This design was run with modified .lib files in place of the original ASAP7 PDK's. Gate delays, capacitances and power were changed (see the excerpt below), so these are not the results of the original ASAP7. The PDK's .lef, .gds and wire RC files are unchanged.

### src/rtl/counter_mod.sv
// Purpose: parametrised modulo counter with load, up/down, prescaler and wrap/saturate/one-shot end modes.
// Latency: q, wrap and done update one ck edge after the inputs that cause them; tc is combinational on q/up.
// Backpressure: none; en (through the prescaler) gates stepping, load and res take priority every cycle.
module counter_mod #(
    parameter int     WIDTH    = 4,
    parameter longint MODULUS  = 16,
    parameter int     PRESCALE = 1
) (
    input  logic             ck,
    input  logic             res,
    input  logic             en,
    input  logic             up,
    input  logic             load,
    input  logic [WIDTH-1:0] d,
    input  logic [1:0]       mode,
    output logic [WIDTH-1:0] q,
    output logic             tc,
    output logic             wrap,
    output logic             done
);

    // Prescaler phase counter is at least one bit wide even when PRESCALE == 1.
    localparam int PW = (PRESCALE > 1) ? $clog2(PRESCALE) : 1;

    // Top of range kept in WIDTH+1 bits so MODULUS == 2^WIDTH does not overflow.
    localparam logic [WIDTH:0]   Q_MAX_EXT = (WIDTH+1)'(MODULUS - 1);
    localparam logic [WIDTH-1:0] Q_MAX     = Q_MAX_EXT[WIDTH-1:0];
    localparam logic [PW-1:0]    PRE_MAX   = PW'(PRESCALE - 1);

    localparam logic [1:0] MODE_SAT     = 2'b01;
    localparam logic [1:0] MODE_ONESHOT = 2'b10;

    logic [PW-1:0]    pre;
    logic             tick;
    logic             at_max;
    logic             at_min;
    logic             at_end;
    logic [WIDTH-1:0] d_clamped;

    // End-of-range detection, terminal count and load clamping.
    always_comb begin
        at_max    = ({1'b0, q} == Q_MAX_EXT);
        at_min    = (q == '0);
        at_end    = up ? at_max : at_min;
        tc        = at_end;
        tick      = en && (pre == PRE_MAX);
        d_clamped = ({1'b0, d} > Q_MAX_EXT) ? Q_MAX : d;
    end

    // Counter, prescaler and status flags; priority res > load > tick > hold.
    always_ff @(posedge ck) begin
        if (res) begin
            q    <= '0;
            pre  <= '0;
            wrap <= 1'b0;
            done <= 1'b0;
        end else if (load) begin
            // Load restarts the prescaler so the next step needs a full PRESCALE window.
            q    <= d_clamped;
            pre  <= '0;
            wrap <= 1'b0;
            done <= 1'b0;
        end else begin
            wrap <= 1'b0;
            if (en) begin
                pre <= (pre == PRE_MAX) ? '0 : pre + PW'(1);
            end
            if (done) begin
                // One-shot finished: freeze q until load/res, or until mode leaves one-shot.
                if (mode != MODE_ONESHOT) begin
                    done <= 1'b0;
                end
            end else if (tick) begin
                if (!at_end) begin
                    q <= up ? q + WIDTH'(1) : q - WIDTH'(1);
                end else begin
                    case (mode)
                        MODE_SAT:     q <= q;
                        MODE_ONESHOT: done <= 1'b1;
                        // Wrap mode; the reserved encoding behaves the same way.
                        default: begin
                            q    <= up ? '0 : Q_MAX;
                            wrap <= 1'b1;
                        end
                    endcase
                end
            end
        end
    end

endmodule

### config.mk
export PLATFORM = asap7
export DESIGN_NAME = counter_mod
export DESIGN_NICKNAME = d
export VERILOG_FILES = /design/src/rtl/counter_mod.sv
export SDC_FILE = /design/constraint.sdc
export NUM_CORES = 1
export LEC_CHECK = 0
export BUFFER_PORTS_ARGS = -buffer_cell BUFx2_ASAP7_75t_R
export CORE_AREA = 1.5 1.5 5.6 5.8
export CORNER = TC
export DETAILED_ROUTE_END_ITERATION = 7
export DIE_AREA = 0 0 7.1 7.3
export PLACE_DENSITY_LB_ADDON = 0.2
export RECOVER_POWER = 25
export SLEW_MARGIN = 20
export SYNTH_ARGS = -nofsm -noshare
export SYNTH_HDL_FRONTEND = slang
export SYNTH_SLANG_ARGS = --single-unit
export TC_NLDM_LIB_FILES = /design/modified/asap7sc7p5t_AO_RVT_TT_nldm_211120.lib /design/modified/asap7sc7p5t_INVBUF_RVT_TT_nldm_220122.lib /design/modified/asap7sc7p5t_OA_RVT_TT_nldm_211120.lib /design/modified/asap7sc7p5t_SIMPLE_RVT_TT_nldm_211120.lib /design/modified/asap7sc7p5t_SEQ_RVT_TT_nldm_220123.lib
export TNS_END_PERCENT = 20
### constraint.sdc
# times in ps, capacitances in fF
create_clock -name ck -period 410 [get_ports ck]
set_input_delay 41 -clock ck [delete_from_list [all_inputs] [get_ports ck]]
set_output_delay 41 -clock ck [all_outputs]
set_load 0.5 [all_outputs]
### asap7_excerpts/config.mk
# From asap7/config.mk (excerpt)
# The design's config.mk overrides what is set with ?=.
export DONT_USE_CELLS          = *x1p*_ASAP7* *xp*_ASAP7*
export DONT_USE_CELLS          += SDF* ICG*
export IO_PLACER_H             ?= M4
export IO_PLACER_V             ?= M5
export PLACE_DENSITY ?= 0.60
export MIN_ROUTING_LAYER       ?= M2
export MIN_CLK_ROUTING_LAYER   ?= M4
export MAX_ROUTING_LAYER       ?= M7
### asap7_excerpts/tech.lef
# From asap7/lef/asap7_tech_1x_201209.lef (excerpt)
LAYER M1
  TYPE ROUTING ;
  DIRECTION VERTICAL ;
  PITCH 0.036 ;
  WIDTH 0.018 ;
END M1
LAYER M2
  TYPE ROUTING ;
  DIRECTION HORIZONTAL ;
  WIDTH 0.018 ;
  PITCH 0.045 0.036 ;
END M2
LAYER M3
  TYPE ROUTING ;
  DIRECTION VERTICAL ;
  PITCH 0.036 ;
  WIDTH 0.018 ;
END M3
LAYER M4
  TYPE ROUTING ;
  DIRECTION HORIZONTAL ;
  PITCH 0.048 ;
  WIDTH 0.024 ;
END M4
LAYER M5
  TYPE ROUTING ;
  DIRECTION VERTICAL ;
  PITCH 0.048 ;
  WIDTH 0.024 ;
END M5
LAYER M6
  TYPE ROUTING ;
  DIRECTION HORIZONTAL ;
  PITCH 0.064 ;
  WIDTH 0.032 ;
END M6
LAYER M7
  TYPE ROUTING ;
  DIRECTION VERTICAL ;
  PITCH 0.064 ;
  WIDTH 0.032 ;
  TYPE ROUTING ;
  DIRECTION VERTICAL ;
END M7
# From asap7/lef/asap7sc7p5t_28_R_1x_220121a.lef (excerpt)
SITE asap7sc7p5t
  CLASS CORE ;
  SIZE 0.054 BY 0.270 ;
END asap7sc7p5t
### asap7_excerpts/setRC.tcl
# From asap7/setRC.tcl (excerpt)
# kohm/um and fF/um, for estimates until the routed wires are extracted.
set_layer_rc -layer M2 -resistance 4.62311E-02 -capacitance 1.84542E-01
set_layer_rc -layer M3 -resistance 3.63251E-02 -capacitance 1.53955E-01
set_layer_rc -layer M4 -resistance 2.03083E-02 -capacitance 1.89434E-01
set_layer_rc -layer M5 -resistance 1.93005E-02 -capacitance 1.71593E-01
set_layer_rc -layer M6 -resistance 1.18619E-02 -capacitance 1.76146E-01
set_layer_rc -layer M7 -resistance 1.25311E-02 -capacitance 1.47030E-01
set_wire_rc -signal -resistance 3.23151E-02 -capacitance 1.73323E-01
set_wire_rc -clock -resistance 5.13971E-02 -capacitance 1.44549E-01
### asap7_excerpts/modified/cells.lib
/* modified .lib: these are not the original PDK's values */
/* Excerpt of the modified library that the flow read. It holds, for a selection of cell families,
   the type with the most total area after synthesis (run 1). Some cells of the worst setup path
   after synthesis (run 1) are included. Delay tables are given for some arcs of that path, cut to
   the rows and columns near its slews and loads. Where several tables fit an arc's edges, the
   slowest sets its delay; tables that set no delay on this path are left out. The other tables are
   samples, cut to their first index points. All files have the units and conditions of the first.
   Everything else is left out. */
/* /design/modified/asap7sc7p5t_AO_RVT_TT_nldm_211120.lib (modified) */
library (asap7sc7p5t_AO_RVT_TT_nldm_211120) {
  delay_model : table_lookup;
  capacitive_load_unit (1,ff);
  leakage_power_unit : "1pW";
  time_unit : "1ps";
  voltage_unit : "1V";
  input_threshold_pct_fall : 50;
  input_threshold_pct_rise : 50;
  nom_voltage : 0.7;
  output_threshold_pct_fall : 50;
  output_threshold_pct_rise : 50;
  slew_lower_threshold_pct_fall : 10;
  slew_lower_threshold_pct_rise : 10;
  slew_upper_threshold_pct_fall : 90;
  slew_upper_threshold_pct_rise : 90;
  lu_table_template (delay_template_7x7_x1) {
    variable_1 : input_net_transition;
    variable_2 : total_output_net_capacitance;
  }
  power_lut_template (power_template_7x7_x1) {
    variable_1 : input_transition_time;
    variable_2 : total_output_net_capacitance;
  }
  cell (AO221x1_ASAP7_75t_R) {
    area : 0.1458;
    leakage_power () {
      value : 213.569;
    }
    pin (Y) {
      direction : output;
      function : "(A1 * A2) + (B1 * B2) + (C)";
      timing () {
        related_pin : "C";
        timing_sense : positive_unate;
        timing_type : combinational;
        when : "(A1 * !A2 * !B1 * !B2)";
        cell_rise (delay_template_7x7_x1) {
          index_1 ("5, 10");
          index_2 ("0.72, 1.44, 2.88");
          values ( \
            "16.695, 19.7492, 25.3429", \
            "18.3668, 21.4169, 27.0237" \
          );
        }
      }
      internal_power () {
        related_pin : "C";
        when : "(!A1 * !A2 * !B1 * !B2)";
        rise_power (power_template_7x7_x1) {
          index_1 ("5, 10");
          index_2 ("0.72, 1.44, 2.88");
          values ( \
            "0.0564439, 0.0587134, 0.0608441", \
            "0.0550878, 0.0572599, 0.0595405" \
          );
        }
      }
    }
    pin (A1) {
      direction : input;
      capacitance : 0.339775;
    }
    pin (A2) {
      direction : input;
      capacitance : 0.315076;
    }
    pin (B1) {
      direction : input;
      capacitance : 0.372842;
    }
    pin (B2) {
      direction : input;
      capacitance : 0.349167;
    }
    pin (C) {
      direction : input;
      capacitance : 0.346794;
    }
  }
}
/* /design/modified/asap7sc7p5t_INVBUF_RVT_TT_nldm_220122.lib (modified) */
library (asap7sc7p5t_INVBUF_RVT_TT_nldm_211120) {
  lu_table_template (delay_template_7x7_x1) {
    variable_1 : input_net_transition;
    variable_2 : total_output_net_capacitance;
  }
  cell (BUFx2_ASAP7_75t_R) {
    area : 0.0729;
    leakage_power () {
      value : 336.972;
    }
    pin (Y) {
      direction : output;
      function : "A";
      timing () {
        related_pin : "A";
        timing_sense : positive_unate;
        timing_type : combinational;
        cell_rise (delay_template_7x7_x1) {
          index_1 ("10, 20, 40");
          index_2 ("1.44, 2.88, 5.76");
          values ( \
            "15.3399, 18.0009, 22.9885", \
            "17.9882, 20.6672, 25.5434", \
            "22.3796, 25.1424, 30.0695" \
          );
        }
      }
    }
    pin (A) {
      direction : input;
      capacitance : 0.470166;
    }
  }
  cell (INVx1_ASAP7_75t_R) {
    area : 0.04374;
    leakage_power () {
      value : 100.271;
    }
    pin (Y) {
      direction : output;
      function : "!A";
      timing () {
        related_pin : "A";
        timing_sense : negative_unate;
        timing_type : combinational;
        cell_fall (delay_template_7x7_x1) {
          index_1 ("10, 20, 40");
          index_2 ("2.88, 5.76");
          values ( \
            "12.0178, 19.5609", \
            "14.9054, 22.4346", \
            "19.9124, 28.3897" \
          );
        }
      }
    }
    pin (A) {
      direction : input;
      capacitance : 0.60133;
    }
  }
}
/* /design/modified/asap7sc7p5t_OA_RVT_TT_nldm_211120.lib (modified) */
library (asap7sc7p5t_OA_RVT_TT_nldm_211120) {
  lu_table_template (delay_template_7x7_x1) {
    variable_1 : input_net_transition;
    variable_2 : total_output_net_capacitance;
  }
  cell (OA211x2_ASAP7_75t_R) {
    area : 0.11664;
    leakage_power () {
      value : 449.987;
    }
    pin (Y) {
      direction : output;
      function : "(A1 * B * C) + (A2 * B * C)";
      timing () {
        related_pin : "A1";
        timing_sense : positive_unate;
        timing_type : combinational;
        cell_rise (delay_template_7x7_x1) {
          index_1 ("5, 10");
          index_2 ("1.44, 2.88");
          values ( \
            "32.5615, 37.7435", \
            "34.3055, 39.494" \
          );
        }
      }
    }
    pin (A1) {
      direction : input;
      capacitance : 0.444164;
    }
    pin (A2) {
      direction : input;
      capacitance : 0.470386;
    }
    pin (B) {
      direction : input;
      capacitance : 0.358369;
    }
    pin (C) {
      direction : input;
      capacitance : 0.368053;
    }
  }
}
/* /design/modified/asap7sc7p5t_SIMPLE_RVT_TT_nldm_211120.lib (modified) */
library (asap7sc7p5t_SIMPLE_RVT_TT_nldm_211120) {
  lu_table_template (delay_template_7x7_x1) {
    variable_1 : input_net_transition;
    variable_2 : total_output_net_capacitance;
  }
  power_lut_template (power_template_7x7_x1) {
    variable_1 : input_transition_time;
    variable_2 : total_output_net_capacitance;
  }
  cell (AND3x1_ASAP7_75t_R) {
    area : 0.08748;
    leakage_power () {
      value : 266.006;
    }
    pin (Y) {
      direction : output;
      function : "(A * B * C)";
      timing () {
        related_pin : "C";
        timing_sense : positive_unate;
        timing_type : combinational;
        cell_rise (delay_template_7x7_x1) {
          index_1 ("10, 20");
          index_2 ("0.72, 1.44");
          values ( \
            "20.1561, 23.2622", \
            "21.6097, 24.7077" \
          );
        }
      }
      internal_power () {
        related_pin : "C";
        rise_power (power_template_7x7_x1) {
          index_1 ("5, 10");
          index_2 ("0.72, 1.44");
          values ( \
            "0.0624974, 0.0652236", \
            "0.0604422, 0.0630435" \
          );
        }
      }
    }
    pin (A) {
      direction : input;
      capacitance : 0.57796;
    }
    pin (B) {
      direction : input;
      capacitance : 0.541955;
    }
    pin (C) {
      direction : input;
      capacitance : 0.541244;
    }
  }
  cell (FAx1_ASAP7_75t_R) {
    area : 0.20412;
    leakage_power () {
      value : 492.278;
    }
    pin (CON) {
      direction : output;
      function : "(!A * !B) + (!A * !CI) + (!B * !CI)";
      timing () {
        related_pin : "B";
        timing_sense : negative_unate;
        timing_type : combinational;
        when : "(!A * CI)";
        cell_rise (delay_template_7x7_x1) {
          index_1 ("10, 20, 40");
          index_2 ("0.72, 1.44");
          values ( \
            "31.7265, 40.1247", \
            "36.2465, 44.7238", \
            "45.2115, 53.84" \
          );
        }
      }
    }
    pin (SN) {
      direction : output;
      function : "(A * B * !CI) + (A * !B * CI) + (!A * B * CI) + (!A * !B * !CI)";
    }
    pin (A) {
      direction : input;
      capacitance : 1.4433;
    }
    pin (B) {
      direction : input;
      capacitance : 1.5774;
    }
    pin (CI) {
      direction : input;
      capacitance : 1.18062;
    }
  }
  cell (NOR2x1_ASAP7_75t_R) {
    area : 0.08748;
    leakage_power () {
      value : 172.332;
    }
    pin (Y) {
      direction : output;
      function : "(!A * !B)";
      timing () {
        related_pin : "A";
        timing_sense : negative_unate;
        timing_type : combinational;
        cell_rise (delay_template_7x7_x1) {
          index_1 ("5, 10");
          index_2 ("0.72, 1.44, 2.88");
          values ( \
            "11.4902, 14.9637, 21.8065", \
            "13.3517, 16.8526, 23.731" \
          );
        }
      }
    }
    pin (A) {
      direction : input;
      capacitance : 0.881197;
    }
    pin (B) {
      direction : input;
      capacitance : 0.895118;
    }
  }
  cell (OR4x1_ASAP7_75t_R) {
    area : 0.10206;
    leakage_power () {
      value : 248.715;
    }
    pin (Y) {
      direction : output;
      function : "(A) + (B) + (C) + (D)";
      timing () {
        related_pin : "A";
        timing_sense : positive_unate;
        timing_type : combinational;
        cell_rise (delay_template_7x7_x1) {
          index_1 ("5, 10");
          index_2 ("0.72, 1.44, 2.88");
          values ( \
            "10.9322, 13.4154, 18.132", \
            "12.305, 14.7765, 19.4975" \
          );
        }
      }
    }
    pin (A) {
      direction : input;
      capacitance : 0.435208;
    }
    pin (B) {
      direction : input;
      capacitance : 0.402854;
    }
    pin (C) {
      direction : input;
      capacitance : 0.399877;
    }
    pin (D) {
      direction : input;
      capacitance : 0.414079;
    }
  }
  cell (XNOR2x2_ASAP7_75t_R) {
    area : 0.16038;
    leakage_power () {
      value : 544.035;
    }
    pin (Y) {
      direction : output;
      function : "(A * B) + (!A * !B)";
      timing () {
        related_pin : "B";
        timing_sense : negative_unate;
        timing_type : combinational;
        when : "!A";
        cell_rise (delay_template_7x7_x1) {
          index_1 ("10, 20");
          index_2 ("1.44, 2.88");
          values ( \
            "43.4166, 48.206", \
            "47.7744, 52.6" \
          );
        }
      }
    }
    pin (A) {
      direction : input;
      capacitance : 0.885116;
    }
    pin (B) {
      direction : input;
      capacitance : 0.855717;
    }
  }
}
/* /design/modified/asap7sc7p5t_SEQ_RVT_TT_nldm_220123.lib (modified) */
library (asap7sc7p5t_SEQ_RVT_TT_nldm_220123) {
  lu_table_template (delay_template_7x7) {
    variable_1 : input_net_transition;
    variable_2 : total_output_net_capacitance;
  }
  power_lut_template (passive_power_template_7x1) {
    variable_1 : input_transition_time;
  }
  cell (DFFHQNx1_ASAP7_75t_R) {
    area : 0.2916;
    leakage_power () {
      value : 333.119;
    }
    pin (QN) {
      direction : output;
      function : "IQN";
      timing () {
        related_pin : "CLK";
        timing_sense : non_unate;
        timing_type : rising_edge;
        cell_rise (delay_template_7x7) {
          index_1 ("5, 10, 20");
          index_2 ("1.44, 2.88, 5.76");
          values ( \
            "47.6178, 54.9193, 67.1623", \
            "49.2105, 56.5136, 68.7549", \
            "52.2094, 59.5117, 71.754" \
          );
        }
      }
    }
    pin (CLK) {
      direction : input;
      capacitance : 0.375041;
      internal_power () {
        when : "(!D * !QN)";
        fall_power (passive_power_template_7x1) {
          index_1 ("5, 10, 20");
          values ( \
            "0.476285, 0.473436, 0.46854" \
          );
        }
      }
    }
    pin (D) {
      direction : input;
      capacitance : 0.441469;
    }
    ff (IQN,IQNN) {
      clocked_on : "CLK";
      next_state : "!D";
    }
  }
}
(results with the modified .lib)
## Word level (Yosys, flattened, before mapping)

Index checks and enable logic that the tools add are counted.

- Register bits: 7
- Bits in latches: 0
- RAM bits: 0
- Memory bits (read-only): 0
- Input port bits: 11
- Word-level logic and storage cells: 38
- Memories kept: 0

- Add/sub/neg operators: 3
- Multipliers: 0
- Div/mod/pow operators: 0
- Magnitude comparators: 0
- Equal/unequal tests: 6
- Shifts and indexed selects: 0
- Mux-type cells: 15
- Bitwise operators: 3
- Reductions and logical operators: 7

Operators with widths:

| operator | number |
|---|---|
| $mux W4 | 7 |
| $mux W1 | 8 |
| $reduce_or A5 Y1 | 1 |
| $add A4 B1 Y4 const B | 1 |
| $eq A4 B4 Y1 const B | 1 |
| $logic_not A4 Y1 | 1 |
| $ne A2 B2 Y1 const B | 2 |
| $reduce_or A2 Y1 | 2 |
| $sub A4 B1 Y4 const B | 1 |
| $ne A3 B3 Y1 const B | 1 |
| $not A1 Y1 | 3 |
| $reduce_and A3 Y1 | 1 |
| $eq A2 B1 Y1 const B | 1 |
| $eq A2 B2 Y1 const B | 1 |
| $reduce_bool A2 Y1 | 1 |
| $add A1 B1 Y1 const B | 1 |
| $logic_and A1 B1 Y1 | 1 |

## Longest topological paths before layout

Gate-level depths: netlist (run 1).

- Depth after elaboration: 7
- Gate-level depth with buffers: 7
- Gate-level depth less buffers: 6

## Worst setup path after synthesis (run 1)

No wires, ideal clock.

- Path kind: register to register
- Start: register q[0]
- End: register q[2]
- Arrival: 256.4 ps
- Required time: 399.2 ps
- Setup slack: 142.8 ps
- Cell stages (with the launch flop): 8
- Buffers on the path: 1
- Clock period less this slack: 267.2 ps
- Path through: DFFHQNx1 INVx1 FAx1 XNOR2x2 XNOR2x2 AND3x1 AO221x1 BUFx2

- Cells in the longest elaborated chain, start to end: 6

RTL lines:

| what | line | text |
|---|---|---|
| start: declaration | 16 | `output logic [WIDTH-1:0] q,` |
| start signal: assignment | 59 | `q <= d_clamped;` |
| start signal: assignment | 75 | `q <= up ? q + WIDTH'(1) : q - WIDTH'(1);` |
| start signal: assignment | 78 | `MODE_SAT: q <= q;` |
| $sub A4 B1 Y4, or another cell as far along | 75 |  |
| $mux W4 / $mux W1 (equally long branches) | 75, 44 |  |
| $mux W4 | 74 | `if (!at_end) begin` |
| $mux W4 | 73 | `end else if (tick) begin` |
| $mux W4 | 68 | `if (done) begin` |
| $mux W4 | 57 | `end else if (load) begin` |

Parallel ways exist; a longest one is shown, timed or not. The select of a mux whose other input is x is not followed.
A chain may end at the register's enable or synchronous reset.

## Final worst setup path (run 1)

Ends and elaborated chain as after synthesis.

## Use of the excerpt's cells after synthesis (run 1)

Instances and area:

| cell type | number | total area (µm²) |
|---|---|---|
| DFFHQNx1 | 6 | 1.750 |
| AND3x1 | 9 | 0.787 |
| AO221x1 | 5 | 0.729 |
| INVx1 | 10 | 0.437 |
| XNOR2x2 | 2 | 0.321 |
| BUFx2 | 3 | 0.219 |
| FAx1 | 1 | 0.204 |
| OR4x1 | 2 | 0.204 |
| OA211x2 | 1 | 0.117 |
| NOR2x1 | 1 | 0.087 |
| other types (11) | 14 | 1.560 |
| total | 54 | 6.415 |

## Slew, load and delay along the worst setup path after synthesis (run 1)

No wires, ideal clock.

- Path kind: register to register
- Launch clock arrival: 0.0 ps

Arc by arc:

| cell type | arc | edges | slew at the input (ps) | load capacitance (fF) | arc delay (ps) | arrival at the output (ps) |
|---|---|---|---|---|---|---|
| DFFHQNx1 | CLK -> QN | rise -> rise | 0.0 | 1.58 | 46.7 | 46.7 |
| INVx1 | A -> Y | rise -> fall | 23.9 | 3.40 | 17.3 | 64.0 |
| FAx1 | B -> CON | fall -> rise | 21.9 | 0.86 | 38.7 | 102.7 |
| XNOR2x2 | B -> Y | rise -> fall | 53.9 | 0.76 | 61.9 | 164.6 |
| XNOR2x2 | B -> Y | fall -> rise | 14.5 | 0.54 | 42.4 | 207.0 |
| AND3x1 | C -> Y | rise -> rise | 12.8 | 0.34 | 18.9 | 226.0 |
| AO221x1 | C -> Y | rise -> rise | 8.3 | 0.47 | 16.7 | 242.7 |
| BUFx2 | A -> Y | rise -> rise | 10.9 | 0.44 | 13.7 | 256.4 |

- Arrival: 256.4 ps
- Required time: 399.2 ps
- Setup slack: 142.8 ps

(results with the modified .lib)
==> results.cfg, run 1 <==
[yosys]
synth_comb_area_leader = simple AND/OR/NAND/NOR gates
synth_seq_cells = 6
synth_xor_area_share_pct = 7.73
synth_area_um2 = 6.42
synth_compound_area_share_pct = 22.3
yosys.area.top_type = DFFHQNx1
synthArstFlopShare_pct = 0
synth.avg_cell_area_um2 = 0.119
netlist_top_cells_area = DFFHQNx1, AND3x1, AO221x1
ys.flop_type = DFFHQNx1
yosys.area.top_type_share_pct = 27.3
yosys_warnings = 1
synth_cell_type_count = 21
synthAdderAreaFrac_pct = 3.18
synth_common_cells = INVx1, AND3x1, DFFHQNx1
postSynthCellCount = 54
ys_seq_area_share_pct = 27.3
synth_fp_nets = 66
yosysMostFrequentCell = INVx1
synth-simple-area-share_pct = 26.1

[detailed_routing]
first_pass_iters = 4
viasPerCell = 5.47
totalWireLength_um = 142
wl_m2_um = 53
drc = 0
post_drt_wl_per_cell_um = 1.42
wl_m4_um = 12
antenna_left = 0
routed-wl-m3_um = 61
vias = 547
drt_iter0_markers = 14

[power]
p_sw_share_pct = 36.4
p_clk_share_pct = 24.6
p_switching_mw = 0.0151
p_seq_share_pct = 41.7
fin_total_pwr_mw = 0.0415
cell_internal_pwr_mw = 0.0264
vdd.ir_drop.worst_v = 0.00105
power_leakage_nw = 13.1
power_density_mw_per_mm2 = 4930
combPwrFrac_pct = 33.6

[sta]
hold_viol = 0
setup_viol = 0
tightestPinTransition_ps = 55.8
drv_slew = 0
period_share_pct = 64.1
rsz0062_at_grt = false
skew_ps = 1.02
setup_ws_ps = 147
max_freq_mhz = 3800
maxSlewHeadroom_pct = 82.6
timing.hold.ws_ps = 27.1
period_needed_ps = 263
setup_tns_ps = 0

[final_layout]
stdcell_area_um2 = 8.43
layout-drive-gt1-share_pct = 35.7
n_antenna_cell = 0
synthToLayoutAreaGrowth_pct = 31.4
num-nets-final = 84

[floorplan]
io_pins = 18
rows = 15
chipHeight_um = 7.30
coreArea_um2 = 16.4
die_w_um = 7.10
dieArea_um2 = 51.8
start_util_pct = 39.1

[global_routing]
grt_overflow_total = 0
first_global_vias = 502
grt_pass1_wl_um = 221
grt_use_total_pct = 3.61
grt_max_degree = 7

[critical_path]
critPathRequiredTime_ps = 427
cp-end-kind = flop
rrSetupSlack_ps = 147
ff2ff_path_depth = 6
cp_max_fo = 5
r2r-end = q[2]$_SDFFE_PP0P_
path_class = flop to flop
r2r-start = q[0]$_SDFFE_PP0P_
cp-start-kind = flop
arrival_ps = 279

[place]
dp.final_hpwl_um = 118
numPortBuffers = 17
dpl_worst_slack_ps = 140
place_area_um2 = 8.22
gp_congestion = 0.501

[clock_network]
cts.reportedPaths.clkPinSlew_ps = 10
ctsRootBufferMaster = BUFx2
cts_buffers = 3
postCtsHoldBufs = 0
cts_buffer_depth = 2
postCtsSetupBuffers = 0
cts_resized = 0
cts_tree = built
cts_htree_levels = 1
clk_latency_ps = 28
cts.sinks = 6

[run_status]
status = completed

[min_path]
hold_class = primary input to flop
min_to = done$_SDFF_PP0_
hold_depth = 2
holdCritStartpoint = mode[1]

[flow_run]
max_cap_viol_count = 0
[worst max-delay path by stage]
stage	slack (ps)	end	startpoint	cells past startpoint
final	147	q[2]$_SDFFE_PP0P_	q[0]$_SDFFE_PP0P_	6
after global routing	139	q[2]$_SDFFE_PP0P_	q[0]$_SDFFE_PP0P_	6
after floorplan	143	q[2]$_SDFFE_PP0P_	q[0]$_SDFFE_PP0P_	7
after global placement	146	q[2]$_SDFFE_PP0P_	q[0]$_SDFFE_PP0P_	6
after detailed placement	140	q[2]$_SDFFE_PP0P_	q[0]$_SDFFE_PP0P_	6
after CTS	146	q[2]$_SDFFE_PP0P_	q[0]$_SDFFE_PP0P_	6
[logic make-up after synthesis]
kind of cell	after synthesis
xor gates and xnor gates	3
and+or+nand+nor	18
AOI/OAI and AO/OA	10
adders and majority gates	1
buffers and inverters	16
DFF	6
[registers in the layout, summed over array words and instances (netlist names)]
signal / cells
q: 4
done: 1
wrap: 1
[power groups by stage]
| stage | sequential [mW] | combinational, mW | clock [mW] |
|---|---|---|---|
| final | 0.0173 | 0.0140 | 0.0102 |
| after CTS | 0.0174 | 0.0141 | 0.0105 |
| after global placement | 0.0178 | 0.0139 | 0 |
| after detailed placement | 0.0177 | 0.0141 | 0 |
| after floorplan | 0.0175 | 0.0107 | 0 |
| after global routing | 0.0174 | 0.0149 | 0.0112 |
[per-stage QoR]
| stage | cells | util (%) |
|---|---|---|
| finish | 100 | 51.4 |
| detailed placement | 97 | 50.1 |
| floorplan | 54 | - |
| global route | 100 | 51.4 |
| CTS | 100 | 51.5 |
| global placement | 97 | 50.1 |
[final cells by class]
cell class / instances / area (um^2)
sequential: 6 / 1.75
inverter: 12 / 0.539
timing repair buffer: 17 / 1.24
tap: 30 / 0.875
multi-input combinational: 32 / 3.81
clock buffer: 3 / 0.219
fill: 97 / 7.98
[cells in the final DEF (no fill, tap or decap)]
master    netlist  routed
DFFHQNx1        6       6
OA211x2         1       1
AO21x1          1       1
AO221x1         5       5
FAx1            1       1
OR3x1           1       1
BUFx2           3      20
NOR2x1          1       1
OR5x1           1       1
AND2x2          1       1
AND3x1          9       9
OR4x1           2       2
AND4x1          3       3
OAI21x1         1       1
INVx2           2       1
XNOR2x2         2       2
XNOR2x1         1       1
AOI211x1        1       1
INVx1          10      11
AOI221x1        1       1
[per-layer routing]
metal	share of wire (%)	vias up	track usage, %
M5	9.9	0	3.56
M3	43	37	6.24
M7	0	-	0
M1	-	221	-
M6	0	0	0
M2	37	273	6.32
M4	8.5	16	1.95
[worst max-delay path, stage by stage, from the launching register on]
cell      delay (ps)
DFFHQNx1          50
INVx1             18
FAx1              41
XNOR2x2           62
XNOR2x2           43
AND3x1            19
AO221x1           17
Note: power is estimated with default switching activity, not from simulation.
==> run 2: changes to the inputs <==
==> constraint.sdc (replaced) <==
# times in ps, capacitances in fF
create_clock -name ck -period 230 [get_ports ck]
set_input_delay 23 -clock ck [delete_from_list [all_inputs] [get_ports ck]]
set_output_delay 23 -clock ck [all_outputs]
set_load 0.5 [all_outputs]
(results with the modified .lib)
==> results.cfg, run 2 (synthesized netlist as in run 1, its figures left out) <==
[run_status]
status = finished, violations left
violations = setup timing

[critical_path]
cp_max_fo = 2
path_buf_inv = 1
crit_top_cell = XNOR2x2
cp-end-kind = flop
cp-start-kind = flop
path_cells = INVx2 > FAx1 > XNOR2x2 > XNOR2x2 > AND3x1 > AO221x1
critPathRequiredTime_ps = 246
arrival_ps = 264
cpLargestDelayFamily = XOR/XNOR gates
slowest_delay_ps = 62
critPathSlowestCell = XNOR2x2
path_class = flop to flop

[detailed_routing]
routed-wl-m3_um = 68
post_drt_wl_per_cell_um = 1.36
wl_m4_um = 18
vias = 575
first_pass_iters = 3
totalWireLength_um = 145
drt_iter0_markers = 20
wl_m2_um = 48
antenna_left = 0
drc = 0
viasPerCell = 5.37

[final_layout]
seq_area_um2 = 1.75
largest_registers = q x4, done x1, wrap x1
n_antenna_cell = 0
mostFrequentLayoutCell = BUFx2
layout-drive-gt1-share_pct = 44.2
num-nets-final = 91
regMostFlops = q
multi_input_area_um2 = 3.81
synthToLayoutAreaGrowth_pct = 41.4
final_cell_mix = BUFx2, INVx1, AND3x1, BUFx3, DFFHQNx1
largest_reg_flops = 4
fill_cells = 97

[sta]
period_needed_ps = 249
skew_ps = 1.15
setup_ws_ps = -18.5
hold_viol = 0
max_freq_mhz = 4020
period_share_pct = 108
drv_slew = 0
setup_viol = 1
rsz0062_at_grt = true
tightestPinTransition_ps = 55.1
setup_tns_ps = -18.5
timing.hold.ws_ps = 10.4
maxSlewHeadroom_pct = 82.8

[floorplan]
coreArea_um2 = 16.4
start_util_pct = 39.1
io_pins = 18
rows = 15
dieArea_um2 = 51.8
chipHeight_um = 7.30
die_w_um = 7.10

[clock_network]
cts_htree_levels = 1
cts.sinks = 6
clk_latency_ps = 28
cts_buffer_depth = 2
postCtsHoldBufs = 0
cts_buffers = 3
cts_tree = built
cts.reportedPaths.clkPinSlew_ps = 9
ctsRootBufferMaster = BUFx2

[global_routing]
grt_use_total_pct = 3.92
grt_max_degree = 7
grt_overflow_total = 0
first_global_vias = 588
grt_pass1_wl_um = 248

[power]
power_density_mw_per_mm2 = 8490
power_leakage_nw = 15.6
vdd.ir_drop.worst_v = 0.00219

[min_path]
hold_class = primary input to flop

[place]
numPortBuffers = 17
dpl_worst_slack_ps = -24.6
gp_congestion = 0.491
dp.final_hpwl_um = 123

[flow_run]
max_cap_viol_count = 0
[run 2: cell count changes in the layout (fill, tap and decap cells not counted), sizes merged]
cell,delta
BUF,+7
[run 2: area by class of cell]
type | count | share of cell area, %
Clock buffer | 3 | 2.41
Tap cell | 30 | 9.65
Sequential cell | 6 | 19.3
Inverter | 12 | 6.27
Multi-Input combinational cell | 32 | 42.0
Timing Repair Buffer | 24 | 20.4
[run 2: worst paths after layout]
kind,depth (start not counted),slack [ps],to,from
worst max register to register,6,-19,q[2]$_SDFFE_PP0P_,q[0]$_SDFFE_PP0P_
worst min-delay path,2,10,done$_SDFF_PP0_,mode[1]
worst max-delay path,6,-19,q[2]$_SDFFE_PP0P_,q[0]$_SDFFE_PP0P_
worst min register to register,2,70,wrap$_SDFF_PP0_,q[3]$_SDFFE_PP0P_
[run 2: stage by stage]
step / power (mW) / util (%) / std cells / cell area [um^2]
final: 0.0770 / 55.3 / 107 / 9.07
after global placement: 0.0603 / 54.0 / 104 / 8.85
after floorplan: 0.0506 / - / 54 / 6.43
after global routing: 0.0811 / 55.3 / 107 / 9.07
after CTS: 0.0776 / 55.3 / 107 / 9.07
after detailed placement: 0.0602 / 54.0 / 104 / 8.85
[run 2: power by group]
part,switching (mW),internal [mW]
sequential,0.00193,0.0291
clock,0.00931,0.00767
combinational,0.0160,0.0129
[run 2: metal layers]
layer | track usage (%) | share of wire, %
M2 | 6.80 | 33
M3 | 7.25 | 47
M4 | 3.08 | 12
M5 | 2.29 | 6.9
M6 | 0 | 0
M7 | 0 | 0
[run 2: timing repair]
action,in CTS,in global routing
setup buffers,0,0
cloned,0,0
pin swaps,1,0
endpoints found under the setup margin,1,1
resized for setup,0,0
==> run 3: changes to the inputs <==
--- a/config.mk
+++ b/config.mk
@@ -10,7 +10,7 @@
 export CORNER = TC
 export DETAILED_ROUTE_END_ITERATION = 7
 export DIE_AREA = 0 0 7.1 7.3
-export PLACE_DENSITY_LB_ADDON = 0.2
+export PLACE_DENSITY = 0.75
 export RECOVER_POWER = 25
 export SLEW_MARGIN = 20
 export SYNTH_ARGS = -nofsm -noshare
(results with the modified .lib)
==> results.cfg, run 3 (synthesized netlist as in run 1, its figures left out) <==
[run_status]
status = finished, violations left
violations = setup timing

[detailed_routing]
drc = 0
post_drt_wl_per_cell_um = 1.43
viasPerCell = 5.72
first_pass_iters = 2
antenna_left = 0
vias = 618
totalWireLength_um = 154
drt_iter0_markers = 26

[final_layout]
regMostFlops = q
layoutNonFillerInstCount = 108
largest_registers = q x4, done x1, wrap x1
layout-drive-gt1-share_pct = 44.9
final_cell_mix = BUFx2, INVx1, AND3x1, BUFx3, DFFHQNx1
n_antenna_cell = 0
seq_area_um2 = 1.75
multi_input_area_um2 = 3.81
num-nets-final = 92
fill_cells = 102
mostFrequentLayoutCell = BUFx2
synthToLayoutAreaGrowth_pct = 42.7
largest_reg_flops = 4

[global_routing]
grt_max_degree = 7
grt_overflow_total = 0
grt_use_total_pct = 4.04
first_global_vias = 631
grt_pass1_wl_um = 251

[sta]
period_share_pct = 108
tightestPinTransition_ps = 53.5
skew_ps = 1.20
maxSlewHeadroom_pct = 83.3
hold_viol = 0
setup_viol = 1
drv_slew = 0
max_freq_mhz = 4020
period_needed_ps = 249
rsz0062_at_grt = true
setup_ws_ps = -18.5

[clock_network]
postCtsHoldBufs = 0
cts_buffers = 3
cts_buffer_depth = 2
cts_htree_levels = 1
cts_resized = 0
ctsRootBufferMaster = BUFx2
cts.sinks = 6
cts.reportedPaths.clkPinSlew_ps = 10
cts_tree = built
clk_latency_ps = 28

[floorplan]
chipHeight_um = 7.30
dieArea_um2 = 51.8
io_pins = 18
coreArea_um2 = 16.4
start_util_pct = 39.1
die_w_um = 7.10
rows = 15

[critical_path]
path_class = flop to flop
cp_max_fo = 2
cp-end-kind = flop
arrival_ps = 266
cp-start-kind = flop
critPathRequiredTime_ps = 247

[place]
numPortBuffers = 17
dpl.cell_count = 105
gp_congestion = 0.487
dp.final_hpwl_um = 130

[power]
vdd.ir_drop.worst_v = 0.00213
fin_total_pwr_mw = 0.0784
power_density_mw_per_mm2 = 8560
power_leakage_nw = 15.9

[min_path]
hold_class = primary input to flop

[flow_run]
max_cap_viol_count = 0
[run 3: cell types whose count changed in the layout (fill, tap and decap cells not counted)]
cell | previous run | this run
BUFx3 | 7 | 8
[run 3: routing by layer]
metal | share of wire, % | track usage [%] | routed length [um] | vias to the layer above
M7 | 0 | 0 | 0 | -
M3 | 49 | 8.32 | 76 | 42
M1 | - | - | - | 237
M5 | 6.5 | 2.37 | 10 | 0
M4 | 11 | 3.16 | 17 | 13
M6 | 0 | 0 | 0 | 0
M2 | 32 | 6.04 | 49 | 326
[run 3: critical path, cell delays in order, from the launching register on]
cell,delay (ps)
DFFHQNx1,51
INVx2,10
FAx1,33
XNOR2x2,62
XNOR2x2,43
AND3x1,19
AO221x1,17
[run 3: through the flow]
step	hold WS (ps)	setup WS, ps	instance area, um^2	util [%]	TNS (ps)
finish	9.96	-18.5	9.16	55.8	-18.5
global placement	40.1	-20.9	8.94	54.5	-20.9
detailed placement	40.1	-25.6	8.94	54.5	-25.6
CTS	9.64	-18.8	9.16	55.8	-18.8
global route	9.39	-23.5	9.16	55.8	-23.5
floorplan	23.2	-32.6	6.43	-	-32.6
[run 3: final timing paths]
check	startpoint	to	slack, ps	cells after the start
setup / recovery	q[0]$_SDFFE_PP0P_	q[2]$_SDFFE_PP0P_	-19	6
hold / removal	mode[1]	done$_SDFF_PP0_	10	2
setup reg to reg	q[0]$_SDFFE_PP0P_	q[2]$_SDFFE_PP0P_	-19	6
hold reg to reg	q[3]$_SDFFE_PP0P_	wrap$_SDFF_PP0_	68	2
[run 3: area by class of cell]
class	count	share of cell area, %
sequential	6	19.1
multi-input combinational	32	41.6
tap	30	9.55
clock buffer	3	2.39
inverter	12	6.21
timing repair buffer	25	21.2
[run 3: what timing repair did]
action,4_1_cts,5_1_grt
setup buffers,0,0
cloned,0,0
pin swaps,1,0
setup endpoints to repair,1,1
hold endpoints to repair,0,0
[run 3: power breakdown]
group	total [mW]	switching, mW	internal [mW]
combinational	0.0298	0.0165	0.0133
sequential	0.0310	0.00193	0.0291
clock	0.0176	0.00988	0.00768
total	0.0784	0.0283	0.0501
